===== src/rtl/dds_pkg.sv =====
// ---------------------------------------------------------------------------
// dds_pkg
// Shared constants and types for the DDS front end.
//   CLK_FREQ   : system clock in Hz, the constant divisor of the FTW division
//   PHASE_BITS : tuning-word / accumulator width, also the divider step count
//   FREQ_BITS  : width of a frequency request in Hz
// Types:
//   phase_t     : tuning word
//   freq_t      : frequency request
//   rem_t       : divider remainder (one bit wider than a tuning word)
//   twc_state_t : tuning_word_calc FSM states
// ---------------------------------------------------------------------------
package dds_pkg;

  localparam int unsigned CLK_FREQ   = 32'd100_000_000;
  localparam int          PHASE_BITS = 32;
  localparam int          FREQ_BITS  = 16;
  localparam int          REM_BITS   = PHASE_BITS + 1;

  typedef logic [PHASE_BITS-1:0] phase_t;
  typedef logic [FREQ_BITS-1:0]  freq_t;
  typedef logic [REM_BITS-1:0]   rem_t;

  // Divisor widened to remainder width so compares and subtracts match.
  localparam rem_t CLK_FREQ_REM = rem_t'(CLK_FREQ);

  typedef enum logic [1:0] {
    IDLE  = 2'd0,
    DIV   = 2'd1,
    ROUND = 2'd2
  } twc_state_t;

endpackage


===== src/rtl/tuning_word_calc_udiv_step.sv =====
// ---------------------------------------------------------------------------
// udiv_step
// One combinational restoring-division step against the constant CLK_FREQ.
//   rem_in  : current partial remainder (always < CLK_FREQ)
//   rem_out : remainder after this step
//   q_bit   : quotient bit produced by this step
// ---------------------------------------------------------------------------
module udiv_step
  import dds_pkg::*;
(
  input  rem_t rem_in,
  output rem_t rem_out,
  output logic q_bit
);

  rem_t shifted;

  // Shift left one place and subtract the divisor when it fits.
  // The shifted value is conceptually one bit wider than rem_t; the bit
  // shifted out (rem_in MSB) forces a subtract, and the modular difference
  // is then exact because the true result is below CLK_FREQ.
  always_comb begin
    shifted = {rem_in[PHASE_BITS-1:0], 1'b0};
    q_bit   = rem_in[PHASE_BITS] | (shifted >= CLK_FREQ_REM);
    if (q_bit) begin
      rem_out = shifted - CLK_FREQ_REM;
    end else begin
      rem_out = shifted;
    end
  end

endmodule


===== src/rtl/tuning_word_calc.sv =====
// ---------------------------------------------------------------------------
// tuning_word_calc
// Converts a frequency request (Hz) into the DDS frequency tuning word
//   FTW = floor(frequency * 2^PHASE_BITS / CLK_FREQ)
// using a PHASE_BITS-step restoring divider. tuning_word only changes on a
// completion edge and is held otherwise; tw_valid pulses for one cycle then.
//
// Ports:
//   clock       : system clock, rising edge
//   reset       : asynchronous, active-high
//   frequency   : requested frequency in Hz (FREQ_BITS, unsigned)
//   freq_valid  : request valid
//   freq_ready  : idle and able to accept a request
//   tuning_word : last computed FTW (PHASE_BITS)
//   tw_valid    : one-cycle pulse when tuning_word updates
//   busy        : division in progress
//
// Build option:
//   TUNING_ROUND_NEAREST_EN : adds a ROUND state after the divide that rounds
//   the quotient to nearest (saturating), adding one cycle of latency.
// ---------------------------------------------------------------------------
module tuning_word_calc
  import dds_pkg::*;
(
  input  logic  clock,
  input  logic  reset,
  input  freq_t frequency,
  input  logic  freq_valid,
  output logic  freq_ready,
  output phase_t tuning_word,
  output logic  tw_valid,
  output logic  busy
);

  localparam int CNT_BITS = $clog2(PHASE_BITS + 1);
  typedef logic [CNT_BITS-1:0] cnt_t;
  localparam cnt_t LAST_ITER = cnt_t'(PHASE_BITS - 1);

  twc_state_t state_q, state_d;
  rem_t       rem_q, rem_d;
  phase_t     quo_q, quo_d;
  cnt_t       cnt_q, cnt_d;
  phase_t     tw_q, tw_d;
  logic       tw_valid_q, tw_valid_d;
  logic       busy_q, busy_d;
  logic       ready_q, ready_d;

  rem_t       step_rem;
  logic       step_bit;

  udiv_step u_step (
    .rem_in  (rem_q),
    .rem_out (step_rem),
    .q_bit   (step_bit)
  );

`ifdef TUNING_ROUND_NEAREST_EN
  logic   round_up;
  phase_t rounded;

  // Round-to-nearest on the final remainder; saturate instead of wrapping.
  always_comb begin
    round_up = ({rem_q[PHASE_BITS-1:0], 1'b0} >= CLK_FREQ_REM);
    if (round_up && (quo_q != {PHASE_BITS{1'b1}})) begin
      rounded = quo_q + phase_t'(1);
    end else begin
      rounded = quo_q;
    end
  end
`endif

  // Next-state and datapath logic for the handshake/divide FSM.
  always_comb begin
    state_d    = state_q;
    rem_d      = rem_q;
    quo_d      = quo_q;
    cnt_d      = cnt_q;
    tw_d       = tw_q;
    tw_valid_d = 1'b0;
    busy_d     = busy_q;
    ready_d    = ready_q;

    case (state_q)
      IDLE: begin
        if (freq_valid && ready_q) begin
          rem_d   = rem_t'(frequency);
          quo_d   = '0;
          cnt_d   = '0;
          state_d = DIV;
          ready_d = 1'b0;
          busy_d  = 1'b1;
        end else begin
          state_d = IDLE;
        end
      end

      DIV: begin
        rem_d = step_rem;
        quo_d = (quo_q << 1) | phase_t'(step_bit);
        cnt_d = cnt_q + cnt_t'(1);
        if (cnt_q == LAST_ITER) begin
`ifdef TUNING_ROUND_NEAREST_EN
          state_d = ROUND;
`else
          tw_d       = quo_d;
          tw_valid_d = 1'b1;
          busy_d     = 1'b0;
          ready_d    = 1'b1;
          state_d    = IDLE;
`endif
        end else begin
          state_d = DIV;
        end
      end

`ifdef TUNING_ROUND_NEAREST_EN
      ROUND: begin
        tw_d       = rounded;
        tw_valid_d = 1'b1;
        busy_d     = 1'b0;
        ready_d    = 1'b1;
        state_d    = IDLE;
      end
`endif

      default: begin
        // Unreachable encodings recover to a clean idle.
        state_d = IDLE;
        busy_d  = 1'b0;
        ready_d = 1'b1;
      end
    endcase
  end

  // State and output registers; reset discards any in-flight division.
  always_ff @(posedge clock or posedge reset) begin
    if (reset) begin
      state_q    <= IDLE;
      rem_q      <= '0;
      quo_q      <= '0;
      cnt_q      <= '0;
      tw_q       <= '0;
      tw_valid_q <= 1'b0;
      busy_q     <= 1'b0;
      ready_q    <= 1'b1;
    end else begin
      state_q    <= state_d;
      rem_q      <= rem_d;
      quo_q      <= quo_d;
      cnt_q      <= cnt_d;
      tw_q       <= tw_d;
      tw_valid_q <= tw_valid_d;
      busy_q     <= busy_d;
      ready_q    <= ready_d;
    end
  end

  assign freq_ready  = ready_q;
  assign tuning_word = tw_q;
  assign tw_valid    = tw_valid_q;
  assign busy        = busy_q;

endmodule


===== config.mk =====
export PLATFORM = ihp-sg13g2
export DESIGN_NAME = tuning_word_calc
export DESIGN_NICKNAME = d
export VERILOG_FILES = /design/src/rtl/dds_pkg.sv /design/src/rtl/tuning_word_calc_udiv_step.sv /design/src/rtl/tuning_word_calc.sv
export SDC_FILE = /design/constraint.sdc
export NUM_CORES = 1
export LEC_CHECK = 0
export CAP_MARGIN = 20
export CORE_ASPECT_RATIO = 2
export CORE_MARGIN = 24
export CORE_UTILIZATION = 50
export DETAILED_ROUTE_END_ITERATION = 7
export DONT_BUFFER_PORTS = 1
export PLACE_DENSITY = 0.69
export SLEW_MARGIN = 20
export SYNTH_ARGS = -nofsm -noshare
export SYNTH_HDL_FRONTEND = slang
export SYNTH_SLANG_ARGS = --single-unit
export TNS_END_PERCENT = 50

===== constraint.sdc =====
create_clock -name clock -period 3 [get_ports clock]
set_input_delay 0.3 -clock clock [delete_from_list [all_inputs] [get_ports clock]]
set_output_delay 0.3 -clock clock [all_outputs]
set_load 0.01 [all_outputs]

==> metrics.txt, run 1 <==
Post-CTS Setup Bufs 0; Comb pwr share 0.194; Main synth FF type dfrbpq_1; Site Rows 50; Layout Cells excl Fill 565; number of synthesized register bits 106; antenna violations before repair 0; Well-Tap Cells 0; Mapped Area 9360 µm²; syn avg cell area 17.8 µm²; Syn-to-layout area delta 8.75%; startpoint types flop; Flop pwr share 0.577; Max Cap Viol 0; Clock Latency Late Sink 0.30 ns; worst vdd ir 4100 µV; switching pwr 0.00132 W; routed wire length 16200 µm; post-layout min period 1.68 ns; vias in the first global route 3786; Bufs and invs on worst path 1; fillcell total 974; Fin Setup TNS 0 ns; Avg WL per Cell 28.7 µm; initial detailed-routing violation count 214; Post-DP HPWL 12600 µm; DRC Markers 0; Port Buffers 0; Worst-path clk slew 0.03 ns; die height 241 µm; depth of the CTS H-tree 4; crit path kind flop to flop; fin. max-slew vios 0; io pins 54; Starting Density 0.513; Total Routing Usage GR 0.0657; Max Freq 594 MHz; required time worst endpoint 3.16 ns; global-route wire length before repair 25900 µm; post-synth net total 544; Total Power 0.00527 W; Synth Instances 525; layout cell share with drive strength beyond 1 0.0425; crit path DAT 1.84 ns; Vias per Instance 6.64; Root Buffer buf_8; Period Utilization, post-route 0.561; status finished, violations left; final setup fails 0; Pleak 567 nW; Synth Warn # 1; CTS tree built; CP peak stage delay 0.32 ns; die width 145 µm; CTS Hold Buffers Added 0; crit path cell chain nor4_2, a21oi_2, a21oi_2, buf_1, nor3_2, o21ai_1, o21ai_1; largest net degree at the start of global routing 17; clk sinks 106; die area 34900 µm²; transition time of the tightest slew-check pin 0.356 ns; CTS Buf Count 17; Core Footprint 18200 µm²; Post-Place Cells 542; max-fanout violation count 1; CP top delay family compound AO/OA/AOI/OAI gates; cts repair resizes 0; GRT Residual Overflow 0; Inserted Diodes 0; final-stage net count 580; Power per Cell Area 518 nW/µm²; Fin. Hold Viols 0; TritonRoute pass-1 iters 4; crit path max fanout 7; hold_ws 0.116 ns; slowest CP cell o21ai_1; routability cong. 0.507; sequential share of the synthesized area 0.555; Max Clock Skew 0.00434 ns; Final ANT Viol Nets 0; Netlist cell types 30; clock buffer depth 2; CP Capture Type flop; Pint 0.00395 W; Slew headroom 0.858; Clk pwr share 0.229; RSZ-0062 raised after global routing no; Sw Ratio 0.251; failing checks max-fanout violations; hold crit path type primary input to flop; via count 3752
## Yosys cell counts, types with 3 or more instances
cell type  instances  area, µm²
nand2_1          107        777
dfrbpq_1         106       5190
o21ai_1           73        662
mux2_1            43        780
buf_1             29        210
nor2_1            24        174
nand3_1           19        172
a21oi_1           18        163
inv_1             16       87.1
and2_1            13        118
nor4_1             9       98.0
xnor2_1            8        116
nand4_1            7       76.2
xor2_1             6       87.1
a21o_1             4       50.8
a21oi_2            4       58.1
a221oi_1           4       58.1
buf_2              4       36.3
buf_8              4       94.3
nor3_1             4       36.3
a22oi_1            3       32.5
and4_1             3       43.5
nand3b_1           3       38.1
or4_1              3       43.5
## layout by cell type (no fill, tap or decap), types with 9 or more instances in the layout
cell type	count
nor4_1	9
nand2_1	107
nand3_1	19
buf_16	16
o21ai_1	73
a21oi_1	18
inv_1	22
and2_1	13
buf_1	56
mux2_1	43
nor2_1	24
dfrbpq_1	106
## per-stage QoR
step	instance area, µm²	utilization	setup slack [ns]
2_1_floorplan	9360	-	0.670
3_3_place_gp	9390	0.515	1.42
3_5_place_dp	9390	0.515	1.36
4_1_cts	10200	0.558	1.34
5_1_grt	10200	0.558	1.20
6_report	10200	0.558	1.32
## routing by layer
layer   vias to the layer above  track usage  wire (µm)  share of wire
Metal1                     1957            -          -              -
Metal2                     1697        0.183       9200           0.57
Metal3                       98       0.0870       6110           0.38
Metal4                        0      0.00578        916          0.056
Metal5                        -            0          0              0
## power groups by stage
| stage | clock [W] | combinational, W | sequential, W |
|---|---|---|---|
| global route | 0.00127 | 0.00116 | 0.00311 |
| detailed placement | 0 | 0.00102 | 0.00307 |
| CTS | 0.00122 | 0.00102 | 0.00306 |
| floorplan | 0 | 0.000905 | 0.00292 |
| finish | 0.00121 | 0.00102 | 0.00304 |
| global placement | 0 | 0.000974 | 0.00305 |
## kinds of logic after synthesis
| group | share of synthesized area |
|---|---|
| compound gates | 0.110 |
| xor+xnor | 0.0217 |
| buf+inv | 0.0489 |
| flops | 0.555 |
| mux | 0.0834 |
| simple gates | 0.182 |
## sequential cells by signal, indices dropped and copies added, names as in the netlist
signal       count
busy             1
cnt_q            6
freq_ready       1
quo_q           31
rem_q           33
state_q          1
tuning_word     32
tw_valid         1
## final cells by class
class                   instances  area [µm²]  area share
flip-flops and latches        106        5190       0.510
multi-input cells             364        3710       0.364
clock buffers                  17         749      0.0736
repair buffers                 56         406      0.0399
inverters                      16        87.1     0.00856
clock inverters                 6        32.7     0.00321
## path summary, 6_finish.rpt
path,start,endpoint,slack (ns),depth (start not counted)
max,rem_q[7],rem_q[32],1.32,7
min,frequency[0],rem_q[0],0.12,2
max reg2reg,rem_q[7],rem_q[32],1.32,7
min reg2reg,quo_q[9],quo_q[10],0.29,2
max in group asynchronous,reset,rem_q[13],1.86,4
min in group asynchronous,reset,quo_q[27],0.31,1
(Power assumes the default switching activity.)
==> inputs of run 2 (changes only) <==
==> constraint.sdc (replaced) <==
create_clock -name clock -period 1.7 [get_ports clock]
set_input_delay 0.17 -clock clock [delete_from_list [all_inputs] [get_ports clock]]
set_output_delay 0.17 -clock clock [all_outputs]
set_load 0.01 [all_outputs]
==> metrics.txt, run 2 (synthesis gave the netlist of run 1 again) <==
vias in the first global route 3902 (+3.1%); max-fanout violation count 1 (unchanged); final setup fails 0 (unchanged); Root Buffer buf_8; crit path kind flop to flop; Vias per Instance 6.72 (+1.1%); clock buffer depth 2 (unchanged); RSZ-0062 raised after global routing no; io pins 54 (unchanged); die width 145 µm (unchanged); highest metal used Metal4; Port Buffers 0 (unchanged); post-layout min period 1.51 ns (-0.171 ns); fin. max-slew vios 0 (unchanged); CP Capture Type flop; slack of the worst reg-to-reg path 0.19 ns (-1.13 ns); die area 34900 µm² (unchanged); Pint 0.00701 W (+78%); Period Utilization, post-route 0.890 (+0.329); crit path DAT 1.66 ns (-0.18 ns); Power per Cell Area 897 nW/µm² (+73%); Post-DP HPWL 12600 µm (about the same); Site Rows 50 (unchanged); Max Freq 661 MHz (+11%); fin util 0.571 (+0.0126); Inserted Diodes 0 (unchanged); fillcell total 945 (-3.0%); Clock Latency Late Sink 0.30 ns (about the same); most common cell after layout, fill and taps aside nand2_1; Routed Metal2 length 9340 µm (+1.5%); DR WL Metal3 6160 µm (+0.70%); Fin. Hold Viols 0 (unchanged); Final ANT Viol Nets 0 (unchanged); Pleak 559 nW (-1.4%); die height 241 µm (unchanged); required time worst endpoint 1.85 ns (-1.31 ns); routability cong. 0.510 (+0.69%); Max Cap Viol 0 (unchanged); Core Footprint 18200 µm² (unchanged); largest net degree at the start of global routing 17 (unchanged); hold crit path type primary input to flop; GRT Residual Overflow 0 (unchanged); Layout Cells excl Fill 589 (+4.2%); initial detailed-routing violation count 254 (+19%); depth of the CTS H-tree 4 (unchanged); routed wire length 16100 µm (-0.58%); Metal4 Wirelength 644 µm (-30%); Sw Ratio 0.249 (-0.00192); transition time of the tightest slew-check pin 0.376 ns (+0.0196 ns); Fin Setup TNS 0 ns (unchanged); Largest register FFs 33 (unchanged); Flop pwr share 0.572 (-0.005); CTS Buf Count 17 (unchanged); commonest non-fill, non-tap cells in the layout 107 x nand2_1, 106 x dfrbpq_1, 73 x o21ai_1, 68 x buf_1, 43 x mux2_1; Slew headroom 0.850 (-0.00781); clk sinks 106 (unchanged); startpoint types flop; via count 3956 (+5.4%); crit path max fanout 7 (unchanged); final-stage net count 604 (+4.1%); Biggest register rem_q; Starting Density 0.513 (unchanged); failing checks max-fanout violations; Worst-path clk slew 0.03 ns (about the same); Total Power 0.00934 W (+77%); Clk pwr share 0.227 (-0.002); Place WS 0.0728 ns (-1.29 ns); TritonRoute pass-1 iters 5 (+1); Max Clock Skew 0.00664 ns (+0.00230 ns); layout cell share with drive strength beyond 1 0.0611 (+0.0186); CTS tree built; Comb pwr share 0.201 (+0.007); area of the multi-input gates 3710 µm² (unchanged); Well-Tap Cells 0 (unchanged); DRC Markers 0 (unchanged); Post-Place Cells 563 (+3.9%); Avg WL per Cell 27.4 µm (-4.6%); Sequential Area 5190 µm² (unchanged); worst vdd ir 8390 µV (+100%); Total Routing Usage GR 0.0651 (-0.000597); post-route setup slack 0.187 ns (-1.13 ns); global-route wire length before repair 25900 µm (about the same); antenna violations before repair 0 (unchanged); switching pwr 0.00233 W (+76%); Syn-to-layout area delta 11.2%; status finished, violations left
run 2: changes by cell type in the layout (fill, tap and decap cells not counted):
cell           change
buf_4              +2
inv_1              -1
buf_8              +1
buf_2              +8
dlygate4sd3_1      +1
buf_1             +12
inv_2              +1
run 2: path summary, 6_finish.rpt:
| kind | from | endpoint | cells after the start |
|---|---|---|---|
| min | frequency[11] | rem_q[11] | 4 |
| max reg2reg | rem_q[14] | rem_q[15] | 7 |
| max in group asynchronous | reset | rem_q[26] | 3 |
| min in group asynchronous | reset | tuning_word[16] | 2 |
| min reg2reg | rem_q[32] | rem_q[32] | 2 |
| max | rem_q[14] | rem_q[15] | 7 |
run 2: critical path, cell delays in order (launching register included):
cell,delay (ns)
dfrbpq_1,0.25
nand4_1,0.22
a21o_1,0.17
o21ai_1,0.13
buf_1,0.20
a21oi_2,0.13
and2_1,0.10
nor4_1,0.15
run 2: cell type report:
cell class,instances,share of cell area
sequential,106,0.499
clock buffer,17,0.0720
multi-input combinational,364,0.356
timing repair buffer,80,0.0610
inverter,16,0.00854
clock inverter,6,0.00314
run 2: per-stage QoR:
| step | area [µm²] | hold WS (ns) |
|---|---|---|
| global route | 10400 | 0.0504 |
| CTS | 10400 | 0.0425 |
| finish | 10400 | 0.0596 |
| floorplan | 9360 | 0.262 |
| global placement | 9590 | 0.273 |
| detailed placement | 9590 | 0.285 |
run 2: power groups by stage:
| stage | clock (W) | combinational (W) | sequential, W |
|---|---|---|---|
| 2_1_floorplan | 0 | 0.00160 | 0.00513 |
| 3_3_place_gp | 0 | 0.00178 | 0.00536 |
| 3_5_place_dp | 0 | 0.00184 | 0.00539 |
| 4_1_cts | 0.00216 | 0.00186 | 0.00537 |
| 5_1_grt | 0.00224 | 0.00212 | 0.00545 |
| 6_report | 0.00212 | 0.00188 | 0.00534 |
run 2: timing repair:
item	CTS	global route
setup buffers	0	2
resized for setup	0	0
setup endpoints to repair	0	6
hold buffers	1	0
endpoints found under the hold margin	1	0
run 2: layer usage:
layer | global-route usage | vias up
Metal1 | - | 2011
Metal2 | 0.188 | 1841
Metal3 | 0.0840 | 104
Metal4 | 0.00131 | 0
Metal5 | 0 | -
==> inputs of run 3 (changes only) <==
--- a/config.mk
+++ b/config.mk
@@ -5,13 +5,14 @@
 export SDC_FILE = /design/constraint.sdc
 export NUM_CORES = 1
 export LEC_CHECK = 0
+export ABC_AREA = 1
 export CAP_MARGIN = 20
 export CORE_ASPECT_RATIO = 2
 export CORE_MARGIN = 24
 export CORE_UTILIZATION = 50
 export DETAILED_ROUTE_END_ITERATION = 7
 export DONT_BUFFER_PORTS = 1
-export PLACE_DENSITY = 0.69
+export PLACE_DENSITY = 0.76
 export SLEW_MARGIN = 20
 export SYNTH_ARGS = -nofsm -noshare
 export SYNTH_HDL_FRONTEND = slang
==> metrics.txt, run 3 <==
via count 3719 (-6.0%); Worst-path clk slew 0.03 ns (about the same); startpoint types flop; sequential share of the synthesized area 0.607 (+0.0524); Mapped Area 8550 µm² (-8.6%); Clock Latency Late Sink 0.30 ns (about the same); GRT Residual Overflow 0 (unchanged); fin. max-slew vios 0 (unchanged); Synth Instances 515 (-1.9%); crit path cell chain nor2_2, nand3_1, nand2_2, nand2_2, nand2_2, nand2_2, nand3_1, nand3_1, buf_2, buf_1, a21oi_2, nand2_1, nand2_1, nand2_1; required time worst endpoint 1.88 ns (+0.03 ns); die height 233 µm (-3.5%); Max Freq 639 MHz (-3.4%); CP Capture Type flop; slack of the worst reg-to-reg path 0.13 ns (-0.05 ns); leading cell types by count after synthesis 106 x dfrbpq_1, 95 x nand2_1, 60 x inv_1; worst reg-to-reg path cell count 14 (+7); Power per Cell Area 557 nW/µm² (-38%); most used cell, CP nand2_2; RSZ-0062 raised after global routing yes; Post-Place Cells 556 (-1.2%); TritonRoute pass-1 iters 4 (-1); reg2reg start rem_q[7]; fin util 0.577 (+0.00628); transition time of the tightest slew-check pin 0.308 ns (-0.0674 ns); Layout Cells excl Fill 582 (-1.2%); largest net degree at the start of global routing 17 (unchanged); die area 32700 µm² (-6.4%); Main synth FF type dfrbpq_1; Syn-to-layout area delta 12.8%; Core Footprint 16700 µm² (-8.3%); Post-CTS Setup Bufs 0 (unchanged); Vias per Instance 6.39 (-4.9%); most common cell after layout, fill and taps aside dfrbpq_1; post-layout min period 1.57 ns (+0.0528 ns); io pins 54 (unchanged); Starting Density 0.511 (-0.00185); status finished, violations left; global-route wire length before repair 24100 µm (-7.1%); Inserted Diodes 0 (unchanged); slowest CP cell dfrbpq_1; area leader, netlist dfrbpq_1; hold crit path type primary input to flop; CP peak stage delay 0.21 ns (-0.04 ns); antenna violations before repair 0 (unchanged); final setup fails 0 (unchanged); Port Buffers 0 (unchanged); Period Utilization, post-route 0.921 (+0.0311); max-fanout violation count 1 (unchanged); Hold Path Sink rem_q[1]; vias in the first global route 3595 (-7.9%); CTS tree built; routed wire length 15000 µm (-7.0%); Largest register FFs 33 (unchanged); final-stage net count 597 (-1.2%); clk sinks 106 (unchanged); Pleak 508 nW (-9.1%); Post-DP HPWL 11700 µm (-6.9%); clock buffer depth 2 (unchanged); Design Area, Final 9650 µm² (-7.3%); hold_ws 0.0108 ns (-0.0488 ns); die width 140 µm (-2.9%); CTS Buf Count 17 (unchanged); DRC Markers 0 (unchanged); Slew headroom 0.877 (+0.0269); worst vdd ir 5720 µV (-32%); crit path kind flop to flop; hold path start frequency[1]; Total Routing Usage GR 0.0657 (+0.000592); hold path cells 2 (-2); Synth Warn # 1 (unchanged); Root Buffer buf_8; Well-Tap Cells 0 (unchanged); crit path max fanout 7 (unchanged); crit path DAT 1.75 ns (+0.09 ns); initial detailed-routing violation count 302 (+19%); post-synth net total 534 (-1.8%); Biggest register rem_q; syn avg cell area 16.6 µm² (-6.9%); Cell Area, Placed 8800 µm² (-8.2%); Max Cap Viol 0 (unchanged); top-count cell post-synth dfrbpq_1; Netlist cell types 27 (-10%); Routed Metal2 length 8760 µm (-6.1%); DR WL Metal3 5620 µm (-8.7%); fillcell total 866 (-8.4%); Avg WL per Cell 25.8 µm (-5.9%); commonest non-fill, non-tap cells in the layout 106 x dfrbpq_1, 94 x nand2_1, 65 x inv_1, 58 x o21ai_1, 55 x buf_1; Site Rows 48 (-4.0%); Fin. Hold Viols 0 (unchanged); worst r2r dst rem_q[11]; number of synthesized register bits 106 (unchanged); Final ANT Viol Nets 0 (unchanged); Metal4 Wirelength 619 µm (-3.9%); highest metal used Metal4; routability cong. 0.483 (-5.4%); depth of the CTS H-tree 4 (unchanged); failing checks max-fanout violations; post-synth top area share 0.607 (+0.0524); layout cell share with drive strength beyond 1 0.0756 (+0.0145); synth top area cells dfrbpq_1 61%, nand2_1 8.1%, o21ai_1 6.2%, a21oi_1 5.1%, nor2_1 4.0%; Max Clock Skew 0.00734 ns (+0.000702 ns)
## run 3: cell types whose count changed after synthesis, moves of 10 or more
cell,change
inv_1,+44
mux2_1,-43
a21oi_1,+30
nor2_1,+23
o21ai_1,-15
buf_1,-13
nand2_1,-12
and2_1,-10
## run 3: report_power, final
| group | switching [W] | internal (W) |
|---|---|---|
| clock | 0.000697 | 0.00142 |
| combinational | 0.0000342 | 0.0000116 |
| sequential | 0 | 0.00321 |
## run 3: timing repair
item                                    in CTS  in global routing
resized for setup                            0                  4
endpoints found under the setup margin       0                 18
hold buffers                                 1                  2
hold endpoints to repair                     1                  2
## run 3: worst max path at each step
stage               from        end  cells after the start
3_3_place_gp   rem_q[12]  rem_q[10]                     12
5_1_grt         rem_q[7]  rem_q[11]                     14
3_5_place_dp   rem_q[26]   rem_q[8]                     10
2_1_floorplan   rem_q[7]  rem_q[10]                     14
6_report        rem_q[7]  rem_q[11]                     14
4_1_cts        rem_q[27]  rem_q[11]                     12
## run 3: area by class of cell
class                   count  area, µm²  share of cell area
flip-flops and latches    106       5190               0.538
repair buffers             67        544              0.0564
clock buffers              17        749              0.0777
inverters                  62        343              0.0355
multi-input cells         324       2790               0.289
clock inverters             6       32.7             0.00339
## run 3: worst max-delay path: cells and delay by family (launching register included)
family | cells | cell delay (ns)
buffers and inverters | 2 | 0.26
AOI/OAI and AO/OA | 1 | 0.07
and+or+nand+nor | 11 | 0.91
DFF | 1 | 0.21
## run 3: cell families (layout without fill, tap and decap cells)
| family | after synthesis | after routing | synth area share |
|---|---|---|---|
| buffers and inverters | 85 | 152 | 0.0681 |
| xor gates and xnor gates | 2 | 2 | 0.00340 |
| AOI/OAI and AO/OA | 122 | 122 | 0.135 |
| and+or+nand+nor | 200 | 200 | 0.187 |
| DFF | 106 | 106 | 0.607 |
## run 3: routing by layer
layer   vias to the layer above  track usage
Metal5                        -            0
Metal2                     1722        0.187
Metal4                        0      0.00379
Metal3                       97       0.0844
Metal1                     1900            -
## run 3: stage by stage
step	TNS (ns)	power [W]	setup WS, ns
global route	-0.0368	0.00548	-0.0295
CTS	0	0.00540	0.101
detailed placement	0	0.00328	0.112
global placement	0	0.00328	0.171
floorplan	0	0.00327	0.351
finish	0	0.00537	0.134
